<file path="config.mk">
export PLATFORM = ihp-sg13g2
export DESIGN_NAME = ripl_stream_decim_buf_flat
export DESIGN_NICKNAME = d
export VERILOG_FILES = /design/src/rtl/ripl_stream_decim_buf_if.sv /design/src/rtl/ripl_stream_decim_buf.sv /design/src/flat_wrapper.sv
export SDC_FILE = /design/constraint.sdc
export NUM_CORES = 1
export LEC_CHECK = 0
export ABC_AREA = 1
export BUFFER_PORTS_ARGS = -buffer_cell sg13g2_buf_2
export CAP_MARGIN = 10
export CELL_PAD_IN_SITES_DETAIL_PLACEMENT = 0
export CELL_PAD_IN_SITES_GLOBAL_PLACEMENT = 1
export CORE_UTILIZATION = 27
export DETAILED_ROUTE_END_ITERATION = 12
export PLACE_DENSITY = 0.51
export SLEW_MARGIN = 5
export SYNTH_ARGS = -nofsm -noshare
export SYNTH_HDL_FRONTEND = slang
export SYNTH_SLANG_ARGS = --single-unit
</file>
<file path="constraint.sdc">
create_clock -name CLK -period 3.7 [get_ports CLK]
set_input_delay 0.185 -clock CLK [delete_from_list [all_inputs] [get_ports CLK]]
set_output_delay 0.185 -clock CLK [all_outputs]
set_load 0.005 [all_outputs]
</file>
<file path="src/rtl/ripl_stream_decim_buf_if.sv">
// Stream port bundle shared by the decimating buffer and its neighbours.
// Handshake: a token moves In1 when In1_SEND & In1_ACK, and leaves Out1 when Out1_SEND (which already includes Out1_RDY).
interface ripl_stream_decim_buf_if #(
  parameter int DATA_W = 16
);
  logic [DATA_W-1:0] In1_DATA;
  logic              In1_SEND;
  logic [15:0]       In1_COUNT;
  logic              In1_ACK;
  logic [DATA_W-1:0] Out1_DATA;
  logic              Out1_SEND;
  logic [15:0]       Out1_COUNT;
  logic              Out1_RDY;
  logic              Out1_ACK;

  modport slave (
    input  In1_DATA, In1_SEND, In1_COUNT, Out1_RDY, Out1_ACK,
    output In1_ACK, Out1_DATA, Out1_SEND, Out1_COUNT
  );

  modport master (
    output In1_DATA, In1_SEND, In1_COUNT, Out1_RDY, Out1_ACK,
    input  In1_ACK, Out1_DATA, Out1_SEND, Out1_COUNT
  );
endinterface

</file>
<file path="src/rtl/ripl_stream_decim_buf.sv">
// Keeps one in every DECIM accepted tokens and buffers the kept ones in a DEPTH-entry FIFO.
// Optional macro RIPL_DECIM_SYNC_EN adds a Sync input that realigns the keep phase.
module ripl_stream_decim_buf #(
  parameter int DATA_W = 16,
  parameter int DEPTH  = 4,
  parameter int DECIM  = 1
) (
  input  logic                     CLK,
  input  logic                     RESET,
`ifdef RIPL_DECIM_SYNC_EN
  input  logic                     Sync,
`endif
  ripl_stream_decim_buf_if.slave   bus,
  output logic [$clog2(DEPTH):0]   level,
  output logic [31:0]              tokens_out
);
  localparam int AW = $clog2(DEPTH);
  localparam logic [AW:0] PTR_ONE = 1;
  localparam logic [15:0] PHASE_LAST = 16'(DECIM - 1);

  logic [DATA_W-1:0] mem [DEPTH];
  logic [AW:0]       wr_ptr;
  logic [AW:0]       rd_ptr;
  logic              full;
  logic              empty;
  logic              keep;
  logic              push;
  logic              pop;
  logic [15:0]       phase;
  logic [15:0]       phase_inc;
  logic [15:0]       phase_d;
  logic [31:0]       tokens_q;
  logic              unused_inputs;

  assign unused_inputs = ^{bus.In1_COUNT, bus.Out1_ACK};

  assign empty = (wr_ptr == rd_ptr);
  assign full  = (wr_ptr[AW] != rd_ptr[AW]) && (wr_ptr[AW-1:0] == rd_ptr[AW-1:0]);

  // Full blocks the input even if the head pops this cycle: no write-through.
  assign bus.In1_ACK    = bus.In1_SEND & ~full & ~RESET;
  assign bus.Out1_SEND  = ~empty & bus.Out1_RDY & ~RESET;
  assign bus.Out1_COUNT = {15'd0, bus.Out1_SEND};
  assign bus.Out1_DATA  = mem[rd_ptr[AW-1:0]];

  assign keep      = (phase == 16'd0);
  assign push      = bus.In1_ACK & keep;
  assign pop       = bus.Out1_SEND;
  assign phase_inc = (phase == PHASE_LAST) ? 16'd0 : phase + 16'd1;

  always_comb begin
    phase_d = phase;
    if (bus.In1_ACK) phase_d = phase_inc;
`ifdef RIPL_DECIM_SYNC_EN
    // A token arriving with Sync is judged by the old phase; alignment restarts after it.
    if (Sync) phase_d = (bus.In1_ACK && keep) ? phase_inc : 16'd0;
`endif
  end

  always_ff @(posedge CLK) begin
    if (RESET) begin
      wr_ptr   <= '0;
      rd_ptr   <= '0;
      phase    <= 16'd0;
      tokens_q <= 32'd0;
    end else begin
      phase <= phase_d;
      if (push) wr_ptr <= wr_ptr + PTR_ONE;
      if (pop) begin
        rd_ptr   <= rd_ptr + PTR_ONE;
        tokens_q <= tokens_q + 32'd1;
      end
    end
  end

  always_ff @(posedge CLK) begin
    if (push) mem[wr_ptr[AW-1:0]] <= bus.In1_DATA;
  end

  assign level      = wr_ptr - rd_ptr;
  assign tokens_out = tokens_q;
endmodule

</file>
<file path="src/flat_wrapper.sv">
// flat-port wrapper written by rule: the top's interface ports become plain ports
module ripl_stream_decim_buf_flat 
#(
  parameter int DATA_W = 16,
  parameter int DEPTH  = 4,
  parameter int DECIM  = 1
)
  (CLK, RESET, level, tokens_out, bus_In1_DATA, bus_In1_SEND, bus_In1_COUNT, bus_Out1_RDY, bus_Out1_ACK, bus_In1_ACK, bus_Out1_DATA, bus_Out1_SEND, bus_Out1_COUNT);
  ripl_stream_decim_buf_if #(.DATA_W(DATA_W)) bus_i ();
  input  logic CLK;
  input  logic RESET;
  output logic [$clog2(DEPTH):0] level;
  output logic [31:0] tokens_out;
  input wire logic [$bits(bus_i.In1_DATA)-1:0] bus_In1_DATA;
  input wire logic [$bits(bus_i.In1_SEND)-1:0] bus_In1_SEND;
  input wire logic [$bits(bus_i.In1_COUNT)-1:0] bus_In1_COUNT;
  input wire logic [$bits(bus_i.Out1_RDY)-1:0] bus_Out1_RDY;
  input wire logic [$bits(bus_i.Out1_ACK)-1:0] bus_Out1_ACK;
  output wire logic [$bits(bus_i.In1_ACK)-1:0] bus_In1_ACK;
  output wire logic [$bits(bus_i.Out1_DATA)-1:0] bus_Out1_DATA;
  output wire logic [$bits(bus_i.Out1_SEND)-1:0] bus_Out1_SEND;
  output wire logic [$bits(bus_i.Out1_COUNT)-1:0] bus_Out1_COUNT;
  assign bus_i.In1_DATA = bus_In1_DATA;
  assign bus_i.In1_SEND = bus_In1_SEND;
  assign bus_i.In1_COUNT = bus_In1_COUNT;
  assign bus_i.Out1_RDY = bus_Out1_RDY;
  assign bus_i.Out1_ACK = bus_Out1_ACK;
  assign bus_In1_ACK = bus_i.In1_ACK;
  assign bus_Out1_DATA = bus_i.Out1_DATA;
  assign bus_Out1_SEND = bus_i.Out1_SEND;
  assign bus_Out1_COUNT = bus_i.Out1_COUNT;
  ripl_stream_decim_buf #(.DATA_W(DATA_W), .DEPTH(DEPTH), .DECIM(DECIM)) u_core (.CLK(CLK), .RESET(RESET), .bus(bus_i), .level(level), .tokens_out(tokens_out));
endmodule
</file>
# Word level (Yosys, flattened, before mapping)
# Memories as Yosys holds them, arrays and structs flattened. A register that Yosys moved wholly into a read port is not among the register bits.
# Cells that the tools add are included.
# totals
ff_bits,54
latch_bits,0
ramBits,64
rom_bits,0
inputBits,37
output_inout_bits,69
word_cells,28
mem_count,1
# classes
n_addsub,5
multipliers,0
div_mod_pow,0
magnitude_cmp,0
n_eq_ne,3
shift,0
n_mux,5
bitwise,8
reduce_logical,2
# memory_table
name,depth,word_bits,rd,rd_ports_with_merged_regs,wr,line_no,source
u_core.mem,4,16,1,1,1,ripl_stream_decim_buf.sv:21,logic [DATA_W-1:0] mem [DEPTH];
# op_table
op,count
"32-bit by 1-bit adder with 32-bit output, second input constant",1
"16-bit by 1-bit adder with 16-bit output, second input constant",1
16-bit zero test,1
16-bit two-way mux,1
"3-bit by 1-bit adder with 3-bit output, second input constant",2
1-bit AND,5
2-bit two-way mux,2
3-bit equality test,1
1-bit inverter,3
3-bit subtractor,1
2-bit equality test,1
1-bit two-way mux,2
1-bit logical AND,1
1-bit != test,1

# Logic depth before layout (Yosys ltp)
# Gate-level depths: netlist of the first run.
# logic_depth
word_depth,8
ltp_mapped,14

# Worst setup path before layout of the first run
# Ideal clock, no wire load.
# synth_path
kind,register to register
start,"register u_core.tokens_q[11], in the netlist u_core.tokens_out[11]"
end,"register u_core.tokens_q[25], in the netlist u_core.tokens_out[25]"
t_arrival_ns,1.370
t_required_ns,3.581
slack_ns,2.212
path_stages_with_launch,14
n_path_buf,0
synth_period_minus_slack_ns,1.488
path_cell_list,dfrbpq_1 nand2_1 nor2b_1 nand2_1 nor2_2 inv_1 nor3_2 nand3_1 nor3_2 nand3_1 nor3_1 nand3_1 nand2_1 nor2b_2
# synth_between
elab_chain_cells,1
# synth_lines
element,line_no,source
start: declaration,ripl_stream_decim_buf.sv:32,logic [31:0] tokens_q;
start signal: assignment,ripl_stream_decim_buf.sv:71,tokens_q <= tokens_q + 32'd1;
32-bit by 1-bit adder with 32-bit output,ripl_stream_decim_buf.sv:71,
# Every way passes these cells.
# A chain may end at the register's enable or synchronous reset.

# Worst setup path after layout of the first run
# layout_path
start,register u_core.wr_ptr[1]
end,memory u_core.mem[3][12]
# layout_between
elab_chain_cells,8
# layout_lines
element,line_no,source
start: declaration,ripl_stream_decim_buf.sv:22,logic [AW:0] wr_ptr;
start signal: assignment,ripl_stream_decim_buf.sv:68,if (push) wr_ptr <= wr_ptr + PTR_ONE;
2-bit equality test,ripl_stream_decim_buf.sv:38,assign full = (wr_ptr[AW] != rd_ptr[AW]) && (wr_ptr[AW-1:0] == rd_ptr[AW-1:0]);
1-bit logical AND,ripl_stream_decim_buf.sv:38,
1-bit inverter,ripl_stream_decim_buf.sv:41,assign bus.In1_ACK = bus.In1_SEND & ~full & ~RESET;
1-bit AND (2 in a row),ripl_stream_decim_buf.sv:41,
1-bit AND,ripl_stream_decim_buf.sv:47,assign push = bus.In1_ACK & keep;
1-bit two-way mux,ripl_stream_decim_buf.sv:77,if (push) mem[wr_ptr[AW-1:0]] <= bus.In1_DATA;
1-bit two-way mux (not written as such),ripl_stream_decim_buf.sv:77,
end: declaration,ripl_stream_decim_buf.sv:21,
# Several ways; a longest one is shown, not always the timed one.

==> impl_metrics.yaml, run 1 <==
routing:
  via_per_inst: 5.10
  wire_per_inst_um: 22.3
  vias: 4787
  dr.pass1.iters: 4
  postRouteWirelength_um: 20900
  drc: 0
  dr.first_iter.drc_count: 159
  ant_nets: 0
floorplanning:
  dieArea_mm2: 0.0542
  die_x_um: 233
  pin_count: 106
  die_h_um: 233
  core_area_mm2: 0.0380
  tap_cells: 0
  initial_core_util: 0.278
  rows: 51
cts:
  cts.repair.resized: 0
  clk_pin_slew_ns: 0.02
  htreeDepth: 5
  insertion_delay_ns: 0.37
  cts_tree: "done"
  clk_path_buf_depth: 3
  cts_hold_buf: 0
  root_buffer: "buf_8"
  cts_sinks: 120
  cts_buffers: 49
  cts_setup_buffers: 0
global_routing:
  antenna_found_initial: 0
  grt_pass1_vias: 5158
  grt.overflow.total: 0
  grt_pass1_wl_um: 33000
  track_usage: 0.0529
  grt_max_degree: 17
final_layout:
  multiInputGateArea_mm2: 0.00390
  layout-drive-gt1-share: 0.152
  syn2layout_area_growth_pct: 29.4
  ff_latch_area_mm2: 0.00588
  nNetsFinal: 969
  final_cell_mix: "nand2_1, dfrbpq_1, tiehi"
  antennaDiodeCount: 0
  final_common_cell: "nand2_1"
  fillers: 2512
status:
  violations: "max-fanout violations"
  status: "finished with violations"
critical_path:
  crit_start: "u_core.wr_ptr[1]$_SDFFE_PP0P_"
  r2r-start: "u_core.wr_ptr[1]$_SDFFE_PP0P_"
  worst_setup_path_end_kind: "flip-flop"
  max_stage_delay_ns: 0.26
  path_cells: "xnor2_1 > nand2_1 > o21ai_1 > nor2_1 > nand2_1 > nor2_1 > inv_1 > nor2_1 > buf_1 > buf_1 > buf_1 > nor2_1 > a21oi_1"
  crit_required_ns: 3.94
  critPathMaxFanout: 8
  cp-start-kind: "flip-flop"
  cp_common_cell: "nor2_1"
  cp_data_arrival_time_ns: 2.44
  worstSetupPathType: "flip-flop to flip-flop"
  cpMaxStageDelayCell: "nor2_1"
power:
  p_leak_nw: 1580
  ir_drop_mv: 4.58
  power.density_mw_per_mm2: 292
sta:
  worstMarginPinSlew_ns: 0.270
  fin_tns_setup_ns: 0
  fin_crit_ns: 2.20
  slew_headroom: 0.892
  hold_violations: 0
  hold_ws_ns: 0.0301
  fin_crit_sh: 0.595
  drv_fanout: 1
  rsz0062_at_grt: "no"
  slew_viol_final: 0
  fmax_ghz: 0.454
  setup_violations: 0
  fin_skew_ns: 0.00618
placement:
  portBuffers: 73
  gp_congestion: 0.494
  hpwl_um: 16200
synth:
  yosys_warnings: 1
  synth-simple-area-share: 0.227
  synth.distinct_cells: 30
  seq_area_frac_synth: 0.557
  avgSynthCellArea_um2: 15.5
  ys_ff_latch: 120
  synth_compound_area_frac: 0.122
  synthesis.area_mm2: 0.0106
  synth_xor_area_frac: 0.0206
  syn_inst: 682
  synthMuxAreaShare: 0
  synth_comb_area_leader: "simple AND/OR/NAND/NOR gates"
run:
  maxCapViolCount: 0
hold_path:
  holdCritPathClass: "input pin to flip-flop"
  min-delay-start: "RESET"
-- Yosys cell counts, drive strengths merged --
cell	number	area (µm²)
nand2	132	976
dfrbpq	120	5880
nor2	70	523
a21oi	69	626
inv	69	394
o21ai	54	490
buf	48	372
nor3	46	454
a22oi	16	174
nand3	15	136
xnor2	13	189
nor2b	6	61.7
nor4	6	87.1
nand4	5	54.4
and3	4	50.8
nand2b	3	32.7
and2	2	18.1
xor2	2	29.0
tiehi	1	7.26
tielo	1	7.26
-- cells by family (layout without fill, tap and decap cells) --
logic type      Yosys count  count (layout)
compound gates          139             139
xor+xnor                 15              15
buf+inv                 117             240
flops                   120             120
other cells               2             135
simple gates            289             289
-- power by group --
| part | internal (W) | switching (W) |
|---|---|---|
| logic | 0.0000895 | 0.000127 |
| clock network | 0.00129 | 0.000506 |
| registers | 0.00194 | 0.0000455 |
| total | 0.00332 | 0.000678 |
-- final cells by class --
type,count,share of cell area
Inverter,69,0.0288
Sequential cell,120,0.430
Tie cell,135,0.0717
Multi-Input combinational cell,443,0.286
Clock buffer,49,0.110
Clock inverter,8,0.00319
Timing Repair Buffer,114,0.0703
-- per-stage QoR --
step / instance area [µm²] / setup WS, ns / total power [W] / utilization / cells
floorplan: 11500 / 2.21 / 0.00213 / - / 815
global placement: 12100 / 1.51 / 0.00221 / 0.318 / 881
detailed placement: 12100 / 1.46 / 0.00222 / 0.318 / 881
CTS: 13700 / 1.45 / 0.00404 / 0.359 / 938
global route: 13700 / 1.22 / 0.00415 / 0.359 / 938
finish: 13700 / 1.50 / 0.00400 / 0.359 / 938
-- worst paths after layout --
| path | endpoint | slack [ns] | cells after the start |
|---|---|---|---|
| setup reg to reg | u_core.mem[3][12]$_DFFE_PP_ | 1.50 | 13 |
| setup / recovery | u_core.mem[3][12]$_DFFE_PP_ | 1.50 | 13 |
| hold reg to reg | u_core.mem[0][2]$_DFFE_PP_ | 0.29 | 2 |
| hold / removal | u_core.tokens_out[30]$_SDFFE_PP0P_ | 0.03 | 2 |
-- state kept, by name (all words and copies together), names as in the netlist, named ones only --
name,cells
u_core.mem,64
u_core.phase,16
u_core.rd_ptr,3
u_core.tokens_out,32
u_core.wr_ptr,3
-- critical path, delay by kind of cell (launching register included) --
kind / cells / cell delay, ns
AOI/OAI and AO/OA: 2 / 0.17
xor gates and xnor gates: 1 / 0.15
buffers and inverters: 4 / 0.68
DFF: 1 / 0.23
and+or+nand+nor: 6 / 0.85
-- metal layers --
| layer | GRT usage | up-vias | routed length [µm] | part of all wire |
|---|---|---|---|---|
| Metal1 | - | 2692 | - | - |
| Metal2 | 0.125 | 2075 | 11000 | 0.53 |
| Metal3 | 0.0898 | 20 | 9800 | 0.47 |
| Metal4 | 0 | 0 | 138 | 0.0066 |
| Metal5 | 0 | - | 0 | 0 |
Power figures use the tool's default switching activity.
==> run 2: changes to the inputs <==
--- a/config.mk
+++ b/config.mk
@@ -5,14 +5,14 @@
 export SDC_FILE = /design/constraint.sdc
 export NUM_CORES = 1
 export LEC_CHECK = 0
-export ABC_AREA = 1
+export ABC_AREA = 0
 export BUFFER_PORTS_ARGS = -buffer_cell sg13g2_buf_2
 export CAP_MARGIN = 10
 export CELL_PAD_IN_SITES_DETAIL_PLACEMENT = 0
 export CELL_PAD_IN_SITES_GLOBAL_PLACEMENT = 1
 export CORE_UTILIZATION = 27
 export DETAILED_ROUTE_END_ITERATION = 12
-export PLACE_DENSITY = 0.51
+export PLACE_DENSITY = 0.5
 export SLEW_MARGIN = 5
 export SYNTH_ARGS = -nofsm -noshare
 export SYNTH_HDL_FRONTEND = slang
==> constraint.sdc (replaced) <==
create_clock -name CLK -period 1.9 [get_ports CLK]
set_input_delay 0.095 -clock CLK [delete_from_list [all_inputs] [get_ports CLK]]
set_output_delay 0.095 -clock CLK [all_outputs]
set_load 0.005 [all_outputs]
==> run 2 against run 1 <==
- the run still ends with max-fanout violations unresolved
- sequential share of layout area decreased by 0.99 points
- critical path type unchanged
- critical path depth is 5 lower
- combinational power rose to 4.2 times the previous value
- register-to-register slack got worse by 1.2 ns
- first-iteration DRC count is 31% lower
- final cell count down 19%
- die area increased by 0.52%
==> impl_metrics.yaml, run 2 <==
routing:
  via_per_inst: 5.36
  wire_per_inst_um: 25.5
  metal4WireLength_um: 24
  wl_metal2_um: 10300
  drc: 0
  routed-wl-metal3_um: 8970
  postRouteWirelength_um: 19300
  dr.pass1.iters: 4
  vias: 4064
  dr.first_iter.drc_count: 110
  ant_nets: 0
sta:
  fin_tns_setup_ns: 0
  slew_viol_final: 0
  rsz0062_at_grt: "no"
  fmax_ghz: 0.623
  hold_violations: 0
  drv_fanout: 1
  fin_crit_ns: 1.61
  fin_crit_sh: 0.845
  fin_skew_ns: 0.00561
  setup_violations: 0
  worstMarginPinSlew_ns: 0.341
  slew_headroom: 0.864
power:
  p_leak_nw: 1640
  ir_drop_mv: 9.43
  power.density_mw_per_mm2: 617
  finalPower_w: 0.00863
synth:
  synth_xor_area_frac: 0.0533
  synth.distinct_cells: 32
  synthesis.area_mm2: 0.0106
  ys.flop_type: "dfrbpq_1"
  synth_area_leaders: "dfrbpq_1, mux2_1, mux4_1, xor2_1, nor2_1"
  synth_common_cells: "dfrbpq_1, mux2_1, nor2_1"
  synth-simple-area-share: 0.136
  synth_compound_area_frac: 0.0343
  yosys_warnings: 1
  ys_ff_latch: 120
  synth_top_area_cell: "dfrbpq_1"
  yosysMostFrequentCell: "dfrbpq_1"
  synthMuxAreaShare: 0.170
  synth_comb_area_leader: "multiplexers"
  avgSynthCellArea_um2: 21.8
  netlist.area_leader.share: 0.553
  syn_inst: 488
  seq_area_frac_synth: 0.553
critical_path:
  worstSetupPathType: "flip-flop to flip-flop"
  max_stage_delay_ns: 0.25
  worst_setup_path_end_kind: "flip-flop"
  crit_required_ns: 2.14
  cp_common_cell: "buf_1"
  cpMaxStageDelayCell: "buf_1"
  cp_data_arrival_time_ns: 1.85
  cp_num_buf_inv: 3
  cp-start-kind: "flip-flop"
  critPathTopFamily: "simple AND/OR/NAND/NOR gates"
  critPathMaxFanout: 6
  path_cells: "nor4_1 > and4_1 > nand3_1 > buf_4 > buf_1 > nor4_2 > buf_1 > mux2_1"
cts:
  cts_buffers: 49
  htreeDepth: 5
  cts_sinks: 120
  clk_path_buf_depth: 3
  insertion_delay_ns: 0.36
  root_buffer: "buf_8"
  clk_pin_slew_ns: 0.03
  cts_tree: "done"
final_layout:
  nNetsFinal: 789
  syn2layout_area_growth_pct: 31.6
  final_cell_mix: "dfrbpq_1, tiehi, buf_2"
  antennaDiodeCount: 0
  largest_reg_flops: 64
  layout-drive-gt1-share: 0.190
  postLayoutCellArea_mm2: 0.0140
  instances_no_fill: 758
floorplanning:
  initial_core_util: 0.273
  tap_cells: 0
  rows: 52
  die_h_um: 233
  core_area_mm2: 0.0389
  die_x_um: 233
  dieArea_mm2: 0.0545
  pin_count: 106
global_routing:
  grt_max_degree: 17
  track_usage: 0.0485
  grt_use_metal3: 0.0826
  busiest_layer: "Metal2"
  grt.overflow.total: 0
  use_metal2: 0.114
  metal4_usage: 0
  grt_pass1_wl_um: 30200
  grt_pass1_vias: 4446
  antenna_found_initial: 0
placement:
  portBuffers: 73
  hpwl_um: 14200
  place_area_mm2: 0.0121
  gp_congestion: 0.501
  place_inst: 681
run:
  maxCapViolCount: 0
status:
  status: "finished with violations"
  violations: "max-fanout violations"
hold_path:
  holdCritPathClass: "input pin to flip-flop"
==> run 2: metal layers <==
layer / up-vias / share of wire
Metal5: - / 0
Metal4: 0 / 0.0012
Metal3: 8 / 0.46
Metal2: 1826 / 0.53
Metal1: 2230 / -
==> run 2: final timing paths <==
path | startpoint | endpoint | slack [ns] | cells after the start
worst max-delay path | u_core.phase[2]$_SDFFE_PP0P_ | u_core.mem[0][6]$_DFFE_PP_ | 0.29 | 8
worst max register to register | u_core.phase[2]$_SDFFE_PP0P_ | u_core.mem[0][6]$_DFFE_PP_ | 0.29 | 8
worst min-delay path | bus_In1_SEND | u_core.phase[4]$_SDFFE_PP0P_ | 0.04 | 4
worst min register to register | u_core.mem[2][1]$_DFFE_PP_ | u_core.mem[2][1]$_DFFE_PP_ | 0.31 | 1
==> run 2: kinds of logic after synthesis <==
group,after synthesis
buffers and inverters,61
AND/OR/NAND/NOR,148
AO/OA/AOI/OAI,36
multiplexers,82
flip-flops,120
XOR/XNOR,39
other,2
==> run 2: area by class of cell <==
class                           count  area (µm²)
Clock inverter                      8        43.5
Sequential cell                   120        5880
Tie cell                          135         980
Timing Repair Buffer              128        1320
Clock buffer                       49        1500
Multi-Input combinational cell    305        4180
Inverter                           13        70.8
Fill cell                        2451       24900
==> run 2: power breakdown <==
| part | switching (W) | total [W] | internal, W |
|---|---|---|---|
| sequential | 0.000178 | 0.00421 | 0.00403 |
| combinational | 0.000339 | 0.000916 | 0.000577 |
| clock | 0.00100 | 0.00351 | 0.00250 |
==> run 2: worst register-to-register path, stage by stage, from the launching register on <==
cell and delay [ns]:
dfrbpq_1 0.20, nor4_1 0.19, and4_1 0.23, nand3_1 0.10
buf_4 0.11, buf_1 0.07, nor4_2 0.12, buf_1 0.25
mux2_1 0.22
==> run 2: stage by stage <==
stage / worst slack [ns] / hold WS, ns / util
after global placement: 0.131 / 0.308 / 0.312
final: 0.295 / 0.0366 / 0.360
after CTS: 0.112 / 0.00450 / 0.359
after detailed placement: 0.114 / 0.309 / 0.312
after floorplan: 0.548 / 0.224 / -
after global routing: 0.0707 / 0.0260 / 0.360
==> run 2: timing repair <==
action,4_1_cts,5_1_grt
endpoints found under the setup margin,0,7
resized for setup,0,0
hold endpoints to repair,65,0
setup buffers,0,3
hold buffers,17,0
==> run 3: changes to the inputs <==
==> constraint.sdc (replaced) <==
create_clock -name CLK -period 1.45 [get_ports CLK]
set_input_delay 0.0725 -clock CLK [delete_from_list [all_inputs] [get_ports CLK]]
set_output_delay 0.0725 -clock CLK [all_outputs]
set_load 0.005 [all_outputs]
==> run 3 against run 2 <==
- the run still ends with max-fanout violations unresolved
- non-clock buffer count increased by 50
- clock power up 31%
- count of clock-buffer cells in the layout is the same
- hold slack lost 0.011 ns
- fmax increased by 16%
- via count is 4.2% higher
- critical endpoint is now u_core.phase[13]$_SDFFE_PP0P_
- largest power group unchanged
==> impl_metrics.yaml, run 3 (same netlist as run 2, synthesis figures left out) <==
final_layout:
  final_cell_mix: "tiehi, dfrbpq_1, buf_2"
  final_common_cell: "tiehi"
  nNetsFinal: 839
  antennaDiodeCount: 0
  syn2layout_area_growth_pct: 37.5
  layout-drive-gt1-share: 0.217
  largest_reg_flops: 64
  instances_no_fill: 808
routing:
  dr.max_layer_used: "Metal4"
  ant_nets: 0
  wl_metal2_um: 10700
  postRouteWirelength_um: 19900
  routed-wl-metal3_um: 9130
  vias: 4234
  wire_per_inst_um: 24.7
  via_per_inst: 5.24
  dr.first_iter.drc_count: 98
  metal4WireLength_um: 148
  drc: 0
  dr.pass1.iters: 4
sta:
  setup_violations: 0
  fin_tns_setup_ns: 0
  fin_crit_sh: 0.952
  fin_crit_ns: 1.38
  fin_skew_ns: 0.0123
  worstMarginPinSlew_ns: 0.319
  hold_violations: 0
  slew_viol_final: 0
  drv_fanout: 1
  rsz0062_at_grt: "yes"
  slew_headroom: 0.873
  fmax_ghz: 0.724
status:
  status: "finished with violations"
  violations: "max-fanout violations"
floorplanning:
  initial_core_util: 0.273
  core_area_mm2: 0.0389
  tap_cells: 0
  dieArea_mm2: 0.0545
  rows: 52
  die_h_um: 233
  die_x_um: 233
  pin_count: 106
cts:
  cts_sinks: 120
  clk_path_buf_depth: 3
  root_buffer: "buf_8"
  cts_buffers: 49
  clk_pin_slew_ns: 0.02
  cts_tree: "done"
  htreeDepth: 5
  insertion_delay_ns: 0.37
global_routing:
  grt_max_degree: 17
  track_usage: 0.0496
  grt_pass1_wl_um: 31300
  grt.overflow.total: 0
  grt_pass1_vias: 4633
  antenna_found_initial: 0
placement:
  portBuffers: 73
  hpwl_um: 14700
  place_inst: 713
  gp_congestion: 0.498
critical_path:
  critPathMaxFanout: 6
  cp_data_arrival_time_ns: 1.61
  worstSetupPathType: "flip-flop to flip-flop"
  cp-start-kind: "flip-flop"
  crit_required_ns: 1.68
  worst_setup_path_end_kind: "flip-flop"
hold_path:
  holdCritPathClass: "input pin to flip-flop"
power:
  switchingPower_w: 0.00201
  p_leak_nw: 1610
  power.density_mw_per_mm2: 780
  internal-power_w: 0.00939
  ir_drop_mv: 11.8
  netSwitchingFraction: 0.176
  seq_power_share: 0.482
  p_clk_frac: 0.402
  combPwrFrac: 0.116
run:
  maxCapViolCount: 0
## run 3: changes by cell type in the layout (fill, tap and decap cells not counted), sizes merged
cell / delta
buf: +50
## run 3: area by class of cell
class                      count  area [µm²]
timing repair buffer         178        1910
clock inverter                 8        43.5
multi-input combinational    305        4220
tie                          135         980
fill                        2437       24300
inverter                      13        70.8
clock buffer                  49        1500
sequential                   120        5880
## run 3: through the flow
step / area, µm² / total power, W / hold slack [ns] / utilization / setup WS (ns)
after detailed placement: 12400 / 0.00679 / 0.291 / 0.320 / -0.0162
after global routing: 14600 / 0.0119 / 0.00591 / 0.376 / -0.0133
final: 14600 / 0.0114 / 0.0257 / 0.376 / 0.0692
after floorplan: 11600 / 0.00632 / 0.202 / - / 0.0980
after CTS: 14300 / 0.0115 / 0.000679 / 0.368 / 0.000683
after global placement: 12400 / 0.00677 / 0.292 / 0.320 / -0.0264
## run 3: worst paths after layout
kind	from	endpoint	slack [ns]	cells after the start
setup / recovery	u_core.phase[2]$_SDFFE_PP0P_	u_core.phase[13]$_SDFFE_PP0P_	0.07	8
hold / removal	bus_In1_SEND	u_core.phase[10]$_SDFFE_PP0P_	0.03	4
setup reg to reg	u_core.phase[2]$_SDFFE_PP0P_	u_core.phase[13]$_SDFFE_PP0P_	0.07	8
hold reg to reg	u_core.mem[1][10]$_DFFE_PP_	u_core.mem[1][10]$_DFFE_PP_	0.31	1
## run 3: timing repair
action	CTS	global route
cloned	0	0
hold buffers	17	0
setup endpoints to repair	20	79
endpoints found under the hold margin	65	0
pin swaps	3	12
setup buffers	2	19
resized for setup	2	18
## run 3: power by group through the flow
stage / combinational (W) / clock (W) / sequential [W]
floorplan: 0.000871 / 0 / 0.00545
global placement: 0.00125 / 0 / 0.00552
detailed placement: 0.00126 / 0 / 0.00553
CTS: 0.00131 / 0.00468 / 0.00550
global route: 0.00145 / 0.00487 / 0.00553
finish: 0.00132 / 0.00459 / 0.00549
## run 3: worst max-delay path, stage by stage, from the launching register on
cell and delay, ns:
dfrbpq_1 0.19, buf_1 0.10, and4_1 0.19, and4_2 0.22, nand3_1 0.10, buf_4 0.10
buf_1 0.11, or3_1 0.16, a21oi_1 0.07
## run 3: per-layer routing
| metal | up-vias | global-route usage |
|---|---|---|
| Metal2 | 1886 | 0.118 |
| Metal5 | - | 0 |
| Metal4 | 0 | 0 |
| Metal1 | 2331 | - |
| Metal3 | 17 | 0.0836 |
